--- config.mk ---
export PLATFORM = ihp-sg13g2
export DESIGN_NAME = instruction_fetch
export DESIGN_NICKNAME = d
export VERILOG_FILES = /design/src/rtl/instruction_fetch_pkg.sv /design/src/rtl/instruction_fetch_timeout_counter.sv /design/src/rtl/instruction_fetch.sv
export SDC_FILE = /design/constraint.sdc
export NUM_CORES = 1
export LEC_CHECK = 0
export BUFFER_PORTS_ARGS = -buffer_cell sg13g2_buf_4
export CAP_MARGIN = 5
export CORE_ASPECT_RATIO = 0.9
export CORE_MARGIN = 20
export CORE_UTILIZATION = 53
export CTS_CLUSTER_DIAMETER = 30
export DETAILED_ROUTE_END_ITERATION = 10
export GPL_ROUTABILITY_DRIVEN = 0
export PLACE_DENSITY = 0.87
export SLEW_MARGIN = 20
export SYNTH_ARGS = -nofsm -noshare
export SYNTH_HDL_FRONTEND = slang
export SYNTH_SLANG_ARGS = --single-unit
--- constraint.sdc ---
create_clock -name CLK -period 2 [get_ports CLK]
set_clock_uncertainty 0.1 [all_clocks]
set_input_delay 0.1 -clock CLK [delete_from_list [all_inputs] [get_ports CLK]]
set_output_delay 0.1 -clock CLK [all_outputs]
set_load 0.01 [all_outputs]
--- src/rtl/instruction_fetch_pkg.sv ---
// Shared definitions for the instruction fetch unit: FSM state encoding and
// default bus widths.
package instruction_fetch_pkg;

  typedef enum logic [1:0] {
    ST_IDLE = 2'd0,
    ST_WAIT = 2'd1,
    ST_FULL = 2'd2,
    ST_HALT = 2'd3
  } fetch_state_e;

  localparam int ADDR_W_DEF      = 16;
  localparam int DATA_W_DEF      = 16;
  localparam int ACK_TIMEOUT_DEF = 15;

endpackage

--- src/rtl/instruction_fetch_timeout_counter.sv ---
// Saturating wait-cycle counter for an outstanding memory read; flags
// expiry once the count reaches LIMIT.
module fetch_timeout_counter #(
  parameter int LIMIT = 15
) (
  input  logic clk,
  input  logic rst_n,
  input  logic clear,
  input  logic enable,
  output logic expired
);

  localparam int CNT_W = (LIMIT > 0) ? $clog2(LIMIT + 1) : 1;
  localparam logic [CNT_W-1:0] LIMIT_V = CNT_W'(LIMIT);

  logic [CNT_W-1:0] count_q, count_d;

  // Saturates at LIMIT so a long stall cannot wrap back below the threshold
  always_comb begin
    count_d = count_q;
    if (clear) begin
      count_d = '0;
    end else if (enable && (count_q != LIMIT_V)) begin
      count_d = count_q + CNT_W'(1);
    end
  end

  always_ff @(posedge clk or negedge rst_n) begin
    if (!rst_n) begin
      count_q <= '0;
    end else begin
      count_q <= count_d;
    end
  end

  assign expired = (count_q == LIMIT_V);

endmodule

--- src/rtl/instruction_fetch.sv ---
// Instruction fetch unit: samples the PC, issues a memory read, latches the
// returned word into IR and hands it to the decoder with valid/ready.
module instruction_fetch
  import instruction_fetch_pkg::*;
#(
  parameter int ADDR_W      = ADDR_W_DEF,
  parameter int DATA_W      = DATA_W_DEF,
  parameter int ACK_TIMEOUT = ACK_TIMEOUT_DEF
) (
  input  logic              CLK,
  input  logic              RST,
  input  logic [ADDR_W-1:0] PC_Q,
  output logic              PC_EN,
  output logic              PC_INC,
  output logic [ADDR_W-1:0] MEM_ADDR,
  output logic              MEM_REQ,
  input  logic              MEM_ACK,
  input  logic [DATA_W-1:0] MEM_RDATA,
  input  logic              STALL,
  input  logic              FLUSH,
  output logic [DATA_W-1:0] IR,
  output logic              IR_VALID,
  input  logic              IR_READY,
  output logic              FAULT
);

  fetch_state_e      state_q, state_d;
  logic [ADDR_W-1:0] mem_addr_q, mem_addr_d;
  logic [DATA_W-1:0] ir_q, ir_d;
  logic              mem_req_q, mem_req_d;
  logic              ir_valid_q, ir_valid_d;
  logic              pc_inc_q, pc_inc_d;
  logic              fault_q, fault_d;
  logic              drop_q, drop_d;
  logic              pc_en;
  logic              expired;

  assign pc_en = (state_q == ST_IDLE) && !STALL && !FLUSH && !fault_q;

  fetch_timeout_counter #(
    .LIMIT(ACK_TIMEOUT)
  ) u_timeout (
    .clk    (CLK),
    .rst_n  (RST),
    .clear  (state_q != ST_WAIT),
    .enable ((state_q == ST_WAIT) && !MEM_ACK),
    .expired(expired)
  );

  // A flushed fetch still completes on the bus; only its data is thrown away
  always_comb begin
    state_d    = state_q;
    mem_addr_d = mem_addr_q;
    mem_req_d  = mem_req_q;
    ir_d       = ir_q;
    ir_valid_d = ir_valid_q;
    pc_inc_d   = 1'b0;
    fault_d    = fault_q;
    drop_d     = drop_q;
    case (state_q)
      ST_IDLE: begin
        if (FLUSH) ir_valid_d = 1'b0;
        if (pc_en) begin
          mem_addr_d = PC_Q;
          mem_req_d  = 1'b1;
          state_d    = ST_WAIT;
        end
      end
      ST_WAIT: begin
        if (MEM_ACK) begin
          mem_req_d = 1'b0;
          if (drop_q || FLUSH) begin
            drop_d  = 1'b0;
            state_d = ST_IDLE;
          end else begin
            ir_d       = MEM_RDATA;
            ir_valid_d = 1'b1;
            pc_inc_d   = 1'b1;
            state_d    = ST_FULL;
          end
        end else if (expired) begin
          mem_req_d = 1'b0;
          fault_d   = 1'b1;
          state_d   = ST_HALT;
        end else if (FLUSH) begin
          drop_d = 1'b1;
        end
      end
      ST_FULL: begin
        if (FLUSH || IR_READY) begin
          ir_valid_d = 1'b0;
          state_d    = ST_IDLE;
        end
      end
      ST_HALT: begin
        mem_req_d = 1'b0;
      end
      default: begin
        state_d = ST_IDLE;
      end
    endcase
  end

  always_ff @(posedge CLK or negedge RST) begin
    if (!RST) begin
      state_q    <= ST_IDLE;
      mem_addr_q <= '0;
      mem_req_q  <= 1'b0;
      ir_q       <= '0;
      ir_valid_q <= 1'b0;
      pc_inc_q   <= 1'b0;
      fault_q    <= 1'b0;
      drop_q     <= 1'b0;
    end else begin
      state_q    <= state_d;
      mem_addr_q <= mem_addr_d;
      mem_req_q  <= mem_req_d;
      ir_q       <= ir_d;
      ir_valid_q <= ir_valid_d;
      pc_inc_q   <= pc_inc_d;
      fault_q    <= fault_d;
      drop_q     <= drop_d;
    end
  end

  assign PC_EN    = pc_en;
  assign PC_INC   = pc_inc_q;
  assign MEM_ADDR = mem_addr_q;
  assign MEM_REQ  = mem_req_q;
  assign IR       = ir_q;
  assign IR_VALID = ir_valid_q;
  assign FAULT    = fault_q;

endmodule
==> results.yml, run 1 <==
status:
  status: "finished clean"
drt:
  wl_metal4_um: 203
  drtAntennaViolNets: 0
  wl_per_cell_um: 32.6
  drc: 0
  metal2_length_mm: 4.43
  drt_iter0_drc: 96
  firstDrtPassIters: 5
  metal3WireLength_mm: 3.55
  dr_total_vias: 1390
  via_per_inst: 5.54
  wl_mm: 8.19
setup_path:
  required_ns: 1.80
  rr_worst_depth: 4
  r2r_start: "state_q[1]$_DFFE_PN0P_"
  r2r-end: "IR[1]$_DFFE_PN0P_"
  worstPathArrival_ns: 1.34
  r2r_slack_ns: 0.66
  path_class: "input pin to output pin"
  start_kind: "input pin"
  cp-end-kind: "output pin"
  path_max_fanout: 8
clock_network:
  clk_latency_ns: 0.23
  path_clk_slew_ns: 0.04
  tritoncts: "done"
  htree_levels: 3
  cts_root_buf: "buf_4"
  clockBufferDepth: 2
  cts_buffers: 9
  cts_setup_buffers: 0
  clock_sinks: 43
yosys:
  yosysMostFrequentCell: "dfrbpq_1"
  synth.top_cells.by_area: "dfrbpq_1, mux2_1, mux2_2"
  ys_types: 22
  synth_area_um2: 3220
  yosysWarnings: 1
  yosysTopAreaCell: "dfrbpq_1"
  syn_inst: 121
  synth-seq-cells: 43
  syn-num-nets: 159
  synthFlopType: "dfrbpq_1"
  yosysSeqAreaShare: 0.654
  synth_common_cells: "dfrbpq_1, mux2_1, mux2_2"
  synth_area_per_cell_um2: 26.6
  synth_top_cell_area_share: 0.654
die:
  start_util: 0.580
  core_area_um2: 5550
  tap_cells: 0
  die_h_um: 114
  io_pins: 75
  die_area_um2: 13900
  fp-row-count: 18
  die_w_um: 122
global_route:
  antenna_found_initial: 0
  grt_usage: 0.0857
  grt_pass1_wl_mm: 12.2
  gr-total-overflow: 0
  grt_max_degree: 9
  first_global_vias: 1503
worst_hold_path:
  hp-start: "IR_READY"
  whs_path_depth: 4
  holdPathEnd: "state_q[1]$_DFFE_PN0P_"
  hp-class: "input pin to flop"
sta:
  drv_fanout: 0
  slew_headroom: 0.880
  fmax_mhz: 648
  worstMarginPinSlew_ns: 0.302
  layout_min_cycle_time_ns: 1.54
  rsz0062_at_grt: "false"
  hold_viol: 0
  tns_ns: 0
  setup_viol: 0
  slew_violations: 0
  finalCritPeriodShare: 0.771
place:
  place_area_um2: 4250
  port_buffers: 74
  dp_hpwl_mm: 5.25
power_and_ir_drop:
  p_leak_nw: 97.3
  cellPowerDensity_nw_per_um2: 517
  ir_drop_v: 0.00658
layout:
  syn2layout_area_growth_pct: 55.1
  final_cell_area_um2: 5000
  antenna_cells: 0
  final_nets: 286
  drive_gt1_frac: 0.382
flow_run:
  maxCapViolCount: 0
==> stage by stage <==
stage                util  power, mW  worst slack [ns]  cells  hold WS, ns
finish              0.900       2.58             0.458    251       0.0237
global route        0.900       2.67             0.360    251       0.0135
CTS                 0.900       2.56             0.449    251       0.0165
detailed placement  0.766       2.15             0.652    201        0.197
global placement    0.766       2.13             0.707    201        0.188
floorplan               -       1.77             0.949    121       0.0788
==> routing by layer <==
layer   vias to the layer above  global-route usage  part of all wire
Metal1                      717                   -                 -
Metal2                      643               0.230              0.54
Metal3                       30               0.125              0.43
Metal4                        0                   0             0.025
Metal5                        -                   0                 0
==> registers in the layout (all words and copies together) (netlist names) <==
signal             cells
IR_VALID               1
MEM_ADDR              16
FAULT                  1
MEM_REQ                1
u_timeout.count_q      4
drop_q                 1
PC_INC                 1
state_q                2
IR                    16
==> worst max-delay path by stage <==
stage                                 startpoint  slack [ns]                 end
after floorplan           state_q[1]$_DFFE_PN0P_        0.95  IR[10]$_DFFE_PN0P_
final                                      FLUSH        0.46               PC_EN
after global routing                       FLUSH        0.36               PC_EN
after global placement    state_q[1]$_DFFE_PN0P_        0.71   IR[2]$_DFFE_PN0P_
after detailed placement  state_q[1]$_DFFE_PN0P_        0.65   IR[5]$_DFFE_PN0P_
after CTS                                  FLUSH        0.45               PC_EN
==> critical path, stage by stage <==
cell and delay [ns]:
dlygate4sd3_1 0.37, buf_4 0.10, nor4_2 0.15, nor2b_2 0.20
buf_1 0.25, buf_4 0.17
==> final cells by class <==
class	count	area, um2
multi-input cells	68	965
clock buffers	9	131
fillers	126	553
repair buffers	120	1730
clock inverters	5	27.2
inverters	6	34.5
flip-flops and latches	43	2110
==> placed cells by master, fill, tap and decap left out, types with 2 or more instances in the layout <==
cell type       n
nor3_1          3
dfrbpq_1       43
buf_1          10
nand3b_1        2
nand2b_1        4
buf_4          83
mux2_1         24
o21ai_1         4
mux2_2          8
nor4_2          2
a21oi_1         6
nand4_1         2
nand3_1         3
nor2_1          2
inv_1          10
dlygate4sd3_1  36
nor2b_1         3
==> repair_timing <==
action                    4_1_cts  5_1_grt
gates resized for setup         0        0
hold buffers                   36        0
hold endpoints to repair       38        0
==> logic make-up after synthesis <==
kind of cell,count (synthesis),share of synthesized area
compound gates,11,0.0315
buf+inv,10,0.0467
flops,43,0.654
mux,32,0.185
simple gates,25,0.0833
==> power breakdown <==
part	internal (mW)	switching, mW
sequential	1.48	0.103
combinational	0.419	0.209
clock	0.173	0.203
No activity file was read; power rests on OpenSTA's default activity.
==> inputs of run 2 (changes only) <==
Settings changed: CORE_UTILIZATION 53 to 49, PLACE_DENSITY 0.87 to 0.81.
Clock period 2 ns to 1.5 ns, I/O delays scaled along.
==> run 2 against run 1 <==
Global-route usage down 1.3 points; sequential cell count is the same; setup slack got worse by 0.30 ns; total power increased by 32%; critical path type unchanged.
==> results.yml, run 2 (synthesized netlist as in run 1, its figures left out) <==
clock_network:
  clockBufferDepth: 2
  htree_levels: 3
  cts_buffers: 9
  path_clk_slew_ns: 0.05
  cts_setup_buffers: 0
  cts_root_buf: "buf_4"
  clk_latency_ns: 0.23
  tritoncts: "done"
  clock_sinks: 43
setup_path:
  critical-path-max-stage-delay_ns: 0.36
  crit_slowest_cell: "dlygate4sd3_1"
  worstPathArrival_ns: 1.17
  path_class: "input pin to output pin"
  cp_top_family: "buffers and inverters"
  cp_common_cell: "buf_4"
  cp-end-kind: "output pin"
  cp_num_buf_inv: 4
  path_cells: "dlygate4sd3_1 > buf_4 > nor4_2 > nor2b_2 > buf_2 > buf_4"
  start_kind: "input pin"
  path_max_fanout: 8
  required_ns: 1.32
sta:
  slew_violations: 0
  setup_ws_ns: 0.157
  worstMarginPinSlew_ns: 0.314
  hold_viol: 0
  tns_ns: 0
  finalCritPeriodShare: 0.895
  drv_fanout: 0
  layout_min_cycle_time_ns: 1.34
  slew_headroom: 0.875
  hold-worst-slack_ns: 0.0651
  fmax_mhz: 745
  setup_viol: 0
  rsz0062_at_grt: "false"
die:
  core_area_um2: 6100
  tap_cells: 0
  die_w_um: 125
  fp-row-count: 19
  die_area_um2: 14700
  io_pins: 75
  start_util: 0.528
  die_h_um: 117
power_and_ir_drop:
  p_leak_nw: 126
  ir_drop_v: 0.00866
  cellPowerDensity_nw_per_um2: 678
layout:
  final_cell_area_um2: 5030
  syn2layout_area_growth_pct: 56.0
  final_common_cell: "buf_4"
  final_core_util: 0.824
  drive_gt1_frac: 0.387
  n_fill_cell: 181
  final_cell_mix: "buf_4, dfrbpq_1, dlygate4sd3_1"
  antenna_cells: 0
  final_nets: 288
global_route:
  antenna_found_initial: 0
  grt_use_metal3: 0.106
  grtUsagemetal4: 0
  first_global_vias: 1539
  grt_max_degree: 9
  grt_usage: 0.0723
  grt_util_metal2: 0.194
  gr-total-overflow: 0
  grt_pass1_wl_mm: 11.6
  grt_busiest_layer: "Metal2"
drt:
  wl_mm: 7.54
  dr_total_vias: 1391
  firstDrtPassIters: 4
  drtAntennaViolNets: 0
  via_per_inst: 5.50
  drc: 0
  wl_per_cell_um: 29.8
  drt_iter0_drc: 81
place:
  place_area_um2: 4260
  dp_hpwl_mm: 5.35
  port_buffers: 74
  place_ws_ns: 0.239
worst_hold_path:
  hp-class: "input pin to flop"
flow_run:
  maxCapViolCount: 0
status:
  status: "finished clean"
## run 2: cell count changes in the layout (fill, tap and decap cells not counted), sizes merged
cell | previous run | this run
dlygate4sd3 | 36 | 37
buf | 93 | 94
## run 2: stage by stage
stage / total power, mW / cells
3_5_place_dp: 2.86 / 202
6_report: 3.41 / 253
5_1_grt: 3.54 / 253
2_1_floorplan: 2.36 / 121
4_1_cts: 3.41 / 253
3_3_place_gp: 2.84 / 202
## run 2: repair_timing
item,in CTS,in global routing
gates resized for setup,0,1
endpoints found under the setup margin,0,1
hold buffers,37,0
hold endpoints to repair,40,0
## run 2: worst paths after layout
kind | start | to | slack (ns) | depth (start not counted)
max in group asynchronous | RST | state_q[1]$_DFFE_PN0P_ | 0.50 | 4
hold / removal | STALL | state_q[0]$_DFFE_PN0P_ | 0.07 | 4
hold reg to reg | u_timeout.count_q[3]$_DFFE_PN0P_ | u_timeout.count_q[3]$_DFFE_PN0P_ | 0.21 | 2
setup / recovery | FLUSH | PC_EN | 0.16 | 6
min in group asynchronous | RST | MEM_ADDR[9]$_DFFE_PN0P_ | 0.32 | 2
setup reg to reg | state_q[1]$_DFFE_PN0P_ | IR[15]$_DFFE_PN0P_ | 0.24 | 4
## run 2: layout make-up
| class | instances | area [um2] | area share |
|---|---|---|---|
| multi-input cells | 68 | 965 | 0.192 |
| clock buffers | 9 | 131 | 0.0260 |
| inverters | 6 | 34.5 | 0.00686 |
| flip-flops and latches | 43 | 2110 | 0.419 |
| repair buffers | 122 | 1760 | 0.351 |
| clock inverters | 5 | 27.2 | 0.00542 |
## run 2: worst register-to-register path: cells and delay by family (launching register included)
family	cells	stage delay [ns]
AND/OR/NAND/NOR	2	0.32
buffers and inverters	1	0.25
flip-flops	1	0.24
multiplexers	1	0.23
## run 2: where the power goes
group,internal (mW),total [mW],switching (mW)
Sequential,1.97,2.10,0.130
Combinational,0.553,0.815,0.262
Clock,0.231,0.492,0.262
Total,2.75,3.41,0.654
## run 2: routing by layer
layer / wire, um / up-vias / part of all wire
Metal5: 0 / - / 0
Metal4: 53 / 0 / 0.0070
Metal3: 3220 / 12 / 0.43
Metal2: 4270 / 661 / 0.57
Metal1: - / 718 / -
